**src/rtl/antilog_decoder.sv**
```systemverilog
// rtl/antilog_decoder.sv - antilog back end: expands log-domain {k,x} into (1.x)*2^k
// Two-stage valid/ready pipeline; stage 1 holds the operands, stage 2 the shifted product.
module antilog_decoder #(
  parameter int LOG2_WIDTH = 4,
  parameter int WIDTH      = 2**LOG2_WIDTH
) (
  input  logic                  clk,
  input  logic                  rst_n,
  input  logic                  in_valid,
  output logic                  in_ready,
  input  logic [LOG2_WIDTH:0]   in_k,
  input  logic [WIDTH-2:0]      in_x,
  input  logic                  in_zero,
  output logic                  out_valid,
  input  logic                  out_ready,
  output logic [2*WIDTH-1:0]    out_p,
  output logic                  busy
);

  localparam int EXT_W = 3*WIDTH-1;

  logic                 s1_valid_q, s1_valid_d;
  logic [LOG2_WIDTH:0]  s1_k_q, s1_k_d;
  logic [WIDTH-2:0]     s1_x_q, s1_x_d;
  logic                 s1_zero_q, s1_zero_d;
  logic                 s2_valid_q, s2_valid_d;
  logic [2*WIDTH-1:0]   s2_p_q, s2_p_d;
  logic [2*WIDTH-1:0]   product;
  logic                 s2_adv;
  logic                 in_fire;

  assign s2_adv   = s1_valid_q & (~s2_valid_q | out_ready);
  assign in_ready = ~s1_valid_q | s2_adv;
  assign in_fire  = in_valid & in_ready;

  // Shift the implicit-one mantissa at full width, then drop the WIDTH-1 fraction bits (floor).
  assign product = s1_zero_q ? '0
                 : (2*WIDTH)'((EXT_W'({1'b1, s1_x_q}) << s1_k_q) >> (WIDTH-1));

  always_comb begin
    s1_valid_d = s1_valid_q;
    s1_k_d     = s1_k_q;
    s1_x_d     = s1_x_q;
    s1_zero_d  = s1_zero_q;
    s2_valid_d = s2_valid_q;
    s2_p_d     = s2_p_q;

    if (in_fire) begin
      s1_valid_d = 1'b1;
      s1_k_d     = in_k;
      s1_x_d     = in_x;
      s1_zero_d  = in_zero;
    end else if (s2_adv) begin
      s1_valid_d = 1'b0;
    end

    // out_p is held after a transfer; only the valid flag drops.
    if (s2_adv) begin
      s2_valid_d = 1'b1;
      s2_p_d     = product;
    end else if (out_ready) begin
      s2_valid_d = 1'b0;
    end
  end

  always_ff @(posedge clk or negedge rst_n) begin
    if (!rst_n) begin
      s1_valid_q <= 1'b0;
      s1_k_q     <= '0;
      s1_x_q     <= '0;
      s1_zero_q  <= 1'b0;
      s2_valid_q <= 1'b0;
      s2_p_q     <= '0;
    end else begin
      s1_valid_q <= s1_valid_d;
      s1_k_q     <= s1_k_d;
      s1_x_q     <= s1_x_d;
      s1_zero_q  <= s1_zero_d;
      s2_valid_q <= s2_valid_d;
      s2_p_q     <= s2_p_d;
    end
  end

  assign out_valid = s2_valid_q;
  assign out_p     = s2_p_q;
  assign busy      = s1_valid_q | s2_valid_q;

endmodule

```
**config.mk**
```make
export PLATFORM = ihp-sg13g2
export DESIGN_NAME = antilog_decoder
export DESIGN_NICKNAME = d
export VERILOG_FILES = /design/src/rtl/antilog_decoder.sv
export SDC_FILE = /design/constraint.sdc
export NUM_CORES = 1
export LEC_CHECK = 0
export BUFFER_PORTS_ARGS = -buffer_cell sg13g2_buf_2
export CORE_MARGIN = 20
export CORE_UTILIZATION = 49
export CTS_BUF_LIST = sg13g2_buf_2
export DETAILED_ROUTE_END_ITERATION = 12
export GPL_TIMING_DRIVEN = 0
export PLACE_DENSITY = 0.71
export SLEW_MARGIN = 40
export SYNTH_ARGS = -nofsm -noshare
export SYNTH_HDL_FRONTEND = slang
export SYNTH_SLANG_ARGS = --single-unit
export TNS_END_PERCENT = 5
```
**constraint.sdc**
```tcl
create_clock -name clk -period 2.9 [get_ports clk]
set_input_delay 0.145 -clock clk [delete_from_list [all_inputs] [get_ports clk]]
set_output_delay 0.145 -clock clk [all_outputs]
set_load 0.02 [all_outputs]
```
==> impl_metrics.env, run 1 <==
export IMPL_outcome="finished clean"
export IMPL_crit_slowest_cell="dfrbpq_1"
export IMPL_post_dp_cell_area_um2=6910
export IMPL_htreeDepth=3
export IMPL_grt_pass1_vias=2929
export IMPL_fin_skew_ns=0.00858
export IMPL_ys_ff_latch=55
export IMPL_row_count=28
export IMPL_vias=2912
export IMPL_power_leakage_nw=345
export IMPL_wl_per_cell_um=31.3
export IMPL_nets=453
export IMPL_grt_max_degree=9
export IMPL_worst_pin_slew_ns=0.286
export IMPL_taps=0
export IMPL_syn_instance_count=327
export IMPL_synth_common_cells="dfrbpq_1, mux2_1, nand2_1"
export IMPL_io_pins=60
export IMPL_cts_buffers_inserted=9
export IMPL_drt_iter0_drc=168
export IMPL_rsz0062_at_grt="false"
export IMPL_period_share=0.628
export IMPL_drc=0
export IMPL_crit_path_end_kind="flop"
export IMPL_routed_wl_mm=13.4
export IMPL_peakVddDrop_mv=3.60
export IMPL_antenna_found_initial=0
export IMPL_hold_viol=0
export IMPL_finalWorstPathRequiredPeriod_ns=1.82
export IMPL_yosysWarningCount=1
export IMPL_hp_class="in2reg"
export IMPL_cts_repair_resized=0
export IMPL_cpPeakStageDelay_ns=0.30
export IMPL_cts_hold_buf=0
export IMPL_dp_cells=416
export IMPL_core_area_um2=11800
export IMPL_yosysSeqAreaShare=0.438
export IMPL_n_antenna_cell=0
export IMPL_clock_fmax_ghz=0.549
export IMPL_crit_type="reg2reg"
export IMPL_slew_violations=0
export IMPL_die_y_um=152
export IMPL_hpwl_mm=10.8
export IMPL_finalSetupTns_ns=0
export IMPL_post_route_cell_area_um2=7010
export IMPL_avgSynthCellArea_um2=18.8
export IMPL_setup_violations=0
export IMPL_grt_pass1_wl_mm=20.2
export IMPL_layout_setup_ws_ns=1.08
export IMPL_pre_cts_ws_ns=1.14
export IMPL_synth_area_um2=6150
export IMPL_synth_top_area_cell="dfrbpq_1"
export IMPL_critPathMaxFanout=8
export IMPL_drv_fanout=0
export IMPL_crit_chain="buf_8, buf_1, buf_4, buf_1, nand3b_1, nand3_1, nand2_1, a22oi_1, o21ai_1"
export IMPL_synth_top_area_frac=0.438
export IMPL_globalRouteOverflowTotal=0
export IMPL_drtPass1Iterations=4
export IMPL_slew_limit_headroom=0.886
export IMPL_syn_nets=352
export IMPL_gp_congestion=0.512
export IMPL_critical_path_arrival_ns=1.98
export IMPL_clock_sinks=55
export IMPL_clk_pin_slew_ns=0.08
export IMPL_io_buffer_count=59
export IMPL_synth_area_leaders="dfrbpq_1, mux2_1, mux4_1"
export IMPL_cap_violations=0
export IMPL_drive_above_1_share=0.220
export IMPL_clkLatencyLatePin_ns=0.27
export IMPL_final_util=0.592
export IMPL_cts_setup_buffers=0
export IMPL_synthFlopType="dfrbpq_1"
export IMPL_cts_tree="built"
export IMPL_syn_to_final_growth_pct=13.9
export IMPL_hold_slack_ns=0.0495
export IMPL_die_area_um2=23100
export IMPL_clockRootBuffer="buf_2"
export IMPL_power_per_cell_area_nw_per_um2=304
export IMPL_nFillCells=633
export IMPL_grt_usage=0.0780
export IMPL_total_power_mw=2.13
export IMPL_clock_path_buffers=2
export IMPL_start_util=0.520
export IMPL_routed_via_density=6.82
export IMPL_synth_most_common_cell="dfrbpq_1"
export IMPL_finalNonFillerCells=427
export IMPL_cp_start_kind="flop"
export IMPL_die_x_um=152
export IMPL_synth_distinct_cells=31
export IMPL_antenna_left=0
export IMPL_cp_common_cell="buf_1"
export IMPL_required_ns=3.06
## flip-flops by register name, summed over array words and instances, names as in the netlist
name and count:
out_p 32, out_valid 1, s1_k_q 5, s1_valid_q 1, s1_x_q 15, s1_zero_q 1
## routing by layer
metal,vias up,wire [µm],GRT usage
Metal1,1446,-,-
Metal2,1349,6680,0.192
Metal3,115,6040,0.126
Metal4,2,615,0.00236
Metal5,-,23,0
## final timing paths
check | start | end | slack (ns) | cells after the start
max | s1_k_q[0] | out_p[5] | 1.08 | 9
max in group asynchronous | rst_n | out_p[16] | 2.12 | 4
min | in_x[2] | s1_x_q[2] | 0.05 | 2
min reg2reg | out_p[17] | out_p[17] | 0.29 | 2
max reg2reg | s1_k_q[0] | out_p[5] | 1.08 | 9
min in group asynchronous | rst_n | s1_x_q[6] | 0.21 | 2
## worst max-delay path: cells and delay by family (launching register included)
kind                   cells  cell delay, ns
AND/OR/NAND/NOR            3            0.44
flip-flops                 1            0.30
buffers and inverters      4            0.74
AO/OA/AOI/OAI              2            0.23
## logic make-up (layout without fill, tap and decap cells)
group,Yosys count,after routing,synth area share
AO/OA/AOI/OAI,64,64,0.113
flip-flops,55,55,0.438
multiplexers,68,68,0.229
buffers and inverters,34,134,0.0667
AND/OR/NAND/NOR,106,106,0.153
## placed cells by master, fill, tap and decap left out
cell type	Yosys	final
a21o_1	8	8
a21oi_1	7	7
a221oi_1	10	10
a22oi_1	19	19
and2_1	8	8
and3_1	2	2
and4_1	1	1
buf_1	10	40
buf_16	2	2
buf_2	2	70
buf_4	5	5
buf_8	4	4
dfrbpq_1	55	55
dlygate4sd3_1	0	1
inv_1	10	11
inv_2	1	1
mux2_1	51	51
mux2_2	9	9
mux4_1	8	8
nand2_1	29	29
nand2_2	1	1
nand2b_1	10	10
nand3_1	8	8
nand3b_1	6	6
nand4_1	3	3
nor2_1	13	13
nor2b_1	12	12
nor2b_2	2	2
nor3_1	7	7
o21ai_1	20	20
or2_1	3	3
or4_1	1	1
## layout make-up
type / count / area (µm²) / share of cell area
Clock inverter: 1 / 5.44 / 0.000777
Timing Repair Buffer: 90 / 769 / 0.110
Multi-Input combinational cell: 238 / 3050 / 0.435
Inverter: 11 / 61.7 / 0.00880
Clock buffer: 9 / 81.6 / 0.0116
Buffer: 23 / 348 / 0.0497
Sequential cell: 55 / 2690 / 0.384
## where the power goes
part	switching, mW	internal [mW]
Sequential	0.0593	1.16
Clock	0.151	0.0628
Combinational	0.349	0.341
Note: power is estimated with default switching activity, not from simulation.
==> inputs of run 2 (changes only) <==
--- a/config.mk
+++ b/config.mk
@@ -11,7 +11,7 @@
 export CTS_BUF_LIST = sg13g2_buf_2
 export DETAILED_ROUTE_END_ITERATION = 12
 export GPL_TIMING_DRIVEN = 0
-export PLACE_DENSITY = 0.71
+export PLACE_DENSITY = 0.74
 export SLEW_MARGIN = 40
 export SYNTH_ARGS = -nofsm -noshare
 export SYNTH_HDL_FRONTEND = slang
==> constraint.sdc (replaced) <==
create_clock -name clk -period 1.54 [get_ports clk]
set_input_delay 0.077 -clock clk [delete_from_list [all_inputs] [get_ports clk]]
set_output_delay 0.077 -clock clk [all_outputs]
set_load 0.02 [all_outputs]
==> run 2 against run 1 <==
Critical path depth fell by 1. Clock power up 93%. Flip-flop and latch count is the same. Largest power group unchanged. Sequential power rose by 89%. First-iteration DRC count rose by 8.3%.
==> impl_metrics.env, run 2 (synthesis results as in run 1) <==
export IMPL_clkLatencyLatePin_ns=0.29
export IMPL_antenna_found_initial=0
export IMPL_critical_path_arrival_ns=1.64
export IMPL_worst_pin_slew_ns=0.304
export IMPL_cpPeakStageDelay_ns=0.28
export IMPL_htreeDepth=3
export IMPL_io_buffer_count=59
export IMPL_drv_fanout=0
export IMPL_final_util=0.626
export IMPL_r2r_worst_path_cells=8
export IMPL_clock_path_buffers=2
export IMPL_nets=476
export IMPL_crit_cells=8
export IMPL_pwr_share_seq=0.566
export IMPL_slew_limit_headroom=0.879
export IMPL_cts_buffers_inserted=9
export IMPL_critPathMaxFanout=8
export IMPL_taps=0
export IMPL_vias=3017
export IMPL_post_dp_cell_area_um2=6910
export IMPL_grt_pass1_wl_mm=20.9
export IMPL_start_util=0.520
export IMPL_path_delay_family="buffers and inverters"
export IMPL_cts_tree="built"
export IMPL_largest_reg_flops=32
export IMPL_slew_violations=0
export IMPL_layout_setup_ws_ns=0.0663
export IMPL_mostFrequentLayoutCells="buf_2, dfrbpq_1, mux2_1, buf_1, nand2_1"
export IMPL_p_comb_frac=0.333
export IMPL_sw_frac_of_total=0.265
export IMPL_crit_path_end_kind="flop"
export IMPL_final_common_cell="buf_2"
export IMPL_required_ns=1.70
export IMPL_pwr_share_clk=0.102
export IMPL_switchingPower_mw=1.08
export IMPL_drc=0
export IMPL_crit_chain="buf_8, buf_2, buf_8, buf_1, nor2_1, a221oi_1, or2_1, nand3_1"
export IMPL_p_int_mw=2.99
export IMPL_syn_to_final_growth_pct=20.4
export IMPL_die_y_um=152
export IMPL_clk_pin_slew_ns=0.08
export IMPL_finalWorstPathRequiredPeriod_ns=1.47
export IMPL_cp_start_kind="flop"
export IMPL_peakVddDrop_mv=5.84
export IMPL_routed_via_density=6.70
export IMPL_clockRootBuffer="buf_2"
export IMPL_cap_violations=0
export IMPL_clock_fmax_ghz=0.679
export IMPL_drt_iter0_drc=182
export IMPL_drive_above_1_share=0.238
export IMPL_cp_common_cell="buf_8"
export IMPL_die_area_um2=23100
export IMPL_outcome="finished clean"
export IMPL_wl_per_cell_um=30.4
export IMPL_clock_sinks=55
export IMPL_die_x_um=152
export IMPL_core_area_um2=11800
export IMPL_gp_congestion=0.519
export IMPL_period_share=0.957
export IMPL_crit_slowest_cell="a221oi_1"
export IMPL_io_pins=60
export IMPL_grt_max_degree=9
export IMPL_antenna_left=0
export IMPL_grt_usage=0.0796
export IMPL_hpwl_mm=10.7
export IMPL_row_count=28
export IMPL_fin_skew_ns=0.0223
export IMPL_setup_violations=0
export IMPL_drtPass1Iterations=4
export IMPL_grt_pass1_vias=3104
export IMPL_hp_class="in2reg"
export IMPL_n_antenna_cell=0
export IMPL_post_route_cell_area_um2=7410
export IMPL_power_per_cell_area_nw_per_um2=550
export IMPL_globalRouteOverflowTotal=0
export IMPL_power_leakage_nw=330
export IMPL_crit_type="reg2reg"
export IMPL_pre_cts_ws_ns=-0.211
export IMPL_rsz0062_at_grt="true"
export IMPL_hold_depth=3
export IMPL_reg2reg_slack_ns=0.07
export IMPL_hold_viol=0
export IMPL_routed_wl_mm=13.7
export IMPL_critPathBufInv=4
run 2: worst paths after layout:
check	startpoint	to
worst max-delay path	s1_k_q[2]	out_p[6]
worst min-delay path	out_ready	out_valid
worst max register to register	s1_k_q[2]	out_p[6]
worst min register to register	out_p[26]	out_p[26]
max in group asynchronous	rst_n	out_p[27]
min in group asynchronous	rst_n	out_p[6]
run 2: worst min-delay path, delay by kind of cell:
| family | cells | cell delay (ns) |
|---|---|---|
| and+or+nand+nor | 2 | 0.13 |
| buffers and inverters | 1 | 0.06 |
run 2: cell type report:
| type | count | area (µm²) |
|---|---|---|
| fill | 596 | 4430 |
| multi-input combinational | 238 | 3050 |
| sequential | 55 | 2700 |
| timing repair buffer | 113 | 1160 |
| buffer | 23 | 348 |
| clock buffer | 9 | 81.6 |
| inverter | 11 | 61.7 |
| clock inverter | 1 | 5.44 |
run 2: power by group through the flow:
stage                     sequential (mW)  combinational [mW]  clock [mW]
final                                2.30                1.35       0.414
after CTS                            2.30                1.33       0.425
after global placement               2.34                1.23           0
after floorplan                      2.40               0.818           0
after global routing                 2.32                1.44       0.477
after detailed placement             2.35                1.29           0
run 2: timing repair:
item	in CTS	in global routing
cloned	0	0
setup buffers	1	1
hold endpoints to repair	22	0
hold buffers	22	0
resized for setup	7	6
setup endpoints to repair	28	26
pin swaps	1	2
run 2: through the flow:
step                      hold WS [ns]  power, mW  instances  setup TNS, ns
after floorplan                  0.174       3.22        327              0
after global placement           0.244       3.57        386              0
after detailed placement         0.255       3.63        416          -2.41
after CTS                      0.00384       4.06        449              0
after global routing           0.00119       4.23        450        -0.0115
final                           0.0190       4.07        450              0
run 2: routing by layer:
metal	routed length, µm	global-route usage
Metal2	6680	0.204
Metal5	12	0
Metal3	6010	0.122
Metal4	960	0.00256
==> inputs of run 3 (changes only) <==
--- a/config.mk
+++ b/config.mk
@@ -12,6 +12,7 @@
 export DETAILED_ROUTE_END_ITERATION = 12
 export GPL_TIMING_DRIVEN = 0
 export PLACE_DENSITY = 0.74
+export SETUP_SLACK_MARGIN = 0.2
 export SLEW_MARGIN = 40
 export SYNTH_ARGS = -nofsm -noshare
 export SYNTH_HDL_FRONTEND = slang
==> run 3 against run 2 <==
Worst hold slack gained 0.0025 ns. Critical path type unchanged. Clock power about the same. First-iteration DRC count increased by 18%. Design area up 1.5%. Via count did not move. Critical endpoint is now out_p[0]. Utilization rose by 0.92 points. Wire length is 0.88% higher.
==> impl_metrics.env, run 3 (synthesis results as in run 1) <==
export IMPL_wl_metal4_mm=1.03
export IMPL_die_x_um=152
export IMPL_die_y_um=152
export IMPL_syn_to_final_growth_pct=22.1
export IMPL_drtPass1Iterations=4
export IMPL_core_area_um2=11800
export IMPL_cpPeakStageDelay_ns=0.25
export IMPL_wl_metal2_mm=6.77
export IMPL_gp_congestion=0.519
export IMPL_clock_sinks=55
export IMPL_hp_class="in2reg"
export IMPL_layout_setup_ws_ns=0.170
export IMPL_final_common_cell="buf_2"
export IMPL_route_metal3_wl_mm=5.96
export IMPL_cp_common_cell="mux2_2"
export IMPL_clock_fmax_ghz=0.730
export IMPL_p_comb_frac=0.340
export IMPL_hold_viol=0
export IMPL_antenna_found_initial=0
export IMPL_vias=3017
export IMPL_pwr_share_seq=0.559
export IMPL_clockRootBuffer="buf_2"
export IMPL_slew_limit_headroom=0.884
export IMPL_power_per_cell_area_nw_per_um2=547
export IMPL_io_pins=60
export IMPL_final_util=0.635
export IMPL_finalSetupTns_ns=0
export IMPL_crit_type="reg2reg"
export IMPL_peakVddDrop_mv=5.83
export IMPL_routed_wl_mm=13.8
export IMPL_clk_pin_slew_ns=0.09
export IMPL_drc=0
export IMPL_switchingPower_mw=1.09
export IMPL_critical_path_arrival_ns=1.54
export IMPL_cts_buffers_inserted=9
export IMPL_worst_pin_slew_ns=0.291
export IMPL_largest_reg_flops=32
export IMPL_n_antenna_cell=0
export IMPL_pwr_share_clk=0.101
export IMPL_grt_usage=0.0806
export IMPL_die_area_um2=23100
export IMPL_grt_pass1_wl_mm=21.2
export IMPL_setup_violations=0
export IMPL_dp_cells=416
export IMPL_finalNonFillerCells=454
export IMPL_required_ns=1.71
export IMPL_period_share=0.890
export IMPL_globalRouteOverflowTotal=0
export IMPL_grt_pass1_vias=3115
export IMPL_rsz0062_at_grt="true"
export IMPL_drt_iter0_drc=214
export IMPL_p_int_mw=3.03
export IMPL_mostFrequentLayoutCells="buf_2, dfrbpq_1, mux2_1, nand2_1, buf_1"
export IMPL_outcome="finished clean"
export IMPL_io_buffer_count=59
export IMPL_crit_chain="buf_16, buf_4, mux2_2, mux2_2, mux4_1, nor2b_1, a21o_1"
export IMPL_clock_path_buffers=2
export IMPL_routed_via_density=6.65
export IMPL_drive_above_1_share=0.253
export IMPL_htreeDepth=3
export IMPL_r2r_start="s1_k_q[0]"
export IMPL_clkLatencyLatePin_ns=0.29
export IMPL_crit_slowest_cell="dfrbpq_2"
export IMPL_row_count=28
export IMPL_start_util=0.520
export IMPL_taps=0
export IMPL_wl_per_cell_um=30.4
export IMPL_cp_start_kind="flop"
export IMPL_cts_tree="built"
export IMPL_finalWorstPathRequiredPeriod_ns=1.37
export IMPL_critPathMaxFanout=8
export IMPL_crit_path_end_kind="flop"
export IMPL_grt_max_degree=9
export IMPL_cap_violations=0
export IMPL_hold_start="out_ready"
export IMPL_sw_frac_of_total=0.264
export IMPL_power_leakage_nw=326
export IMPL_fin_skew_ns=0.0213
export IMPL_hpwl_mm=10.7
export IMPL_slew_violations=0
export IMPL_nets=480
export IMPL_pre_cts_ws_ns=-0.211
export IMPL_antenna_left=0
export IMPL_drv_fanout=0
export IMPL_crit_start="s1_k_q[0]"
-- run 3: power by group through the flow --
stage                     logic, mW  registers [mW]  clock network [mW]
after global placement         1.23            2.34                   0
after floorplan               0.818            2.40                   0
after detailed placement       1.29            2.35                   0
after CTS                      1.36            2.30               0.425
final                          1.40            2.30               0.414
after global routing           1.48            2.32               0.476
-- run 3: final cells by class --
class                   instances  area, µm²
multi-input cells             238       3050
flip-flops and latches         55       2700
clock inverters                 1       5.44
inverters                      11       61.7
clock buffers                   9       81.6
plain buffers                  23        365
repair buffers                117       1250
fillers                       591       4320
-- run 3: through the flow --
stage / area (µm²) / power (mW) / hold slack [ns]
global placement: 6690 / 3.57 / 0.244
detailed placement: 6910 / 3.63 / 0.255
global route: 7520 / 4.27 / 0.00220
CTS: 7470 / 4.09 / 0.00384
finish: 7520 / 4.11 / 0.0216
floorplan: 6150 / 3.22 / 0.174
-- run 3: final timing paths --
kind                        endpoint  slack (ns)  cells past startpoint
hold reg to reg            out_p[26]        0.29                      2
max in group asynchronous  out_p[27]        1.00                      3
hold / removal             out_valid        0.02                      3
setup reg to reg            out_p[0]        0.17                      7
setup / recovery            out_p[0]        0.17                      7
min in group asynchronous   out_p[6]        0.19                      2
-- run 3: per-layer routing --
metal   vias to the layer above  part of all wire  global-route usage
Metal1                     1488                 -                   -
Metal2                     1373              0.49               0.207
Metal3                      154              0.43               0.122
Metal4                        2             0.075             0.00334
Metal5                        -            0.0020                   0
-- run 3: repair_timing --
item | in CTS | in global routing
hold endpoints to repair | 22 | 0
setup endpoints to repair | 32 | 32
pin swaps | 5 | 3
hold buffers | 22 | 0
gates resized for setup | 21 | 9
setup buffers | 6 | 0
-- run 3: worst max-delay path, delay by kind of cell (launching register included) --
family	cells	cell delay (ns)
flops	1	0.25
simple gates	1	0.08
mux	3	0.61
compound gates	1	0.10
buf+inv	2	0.21
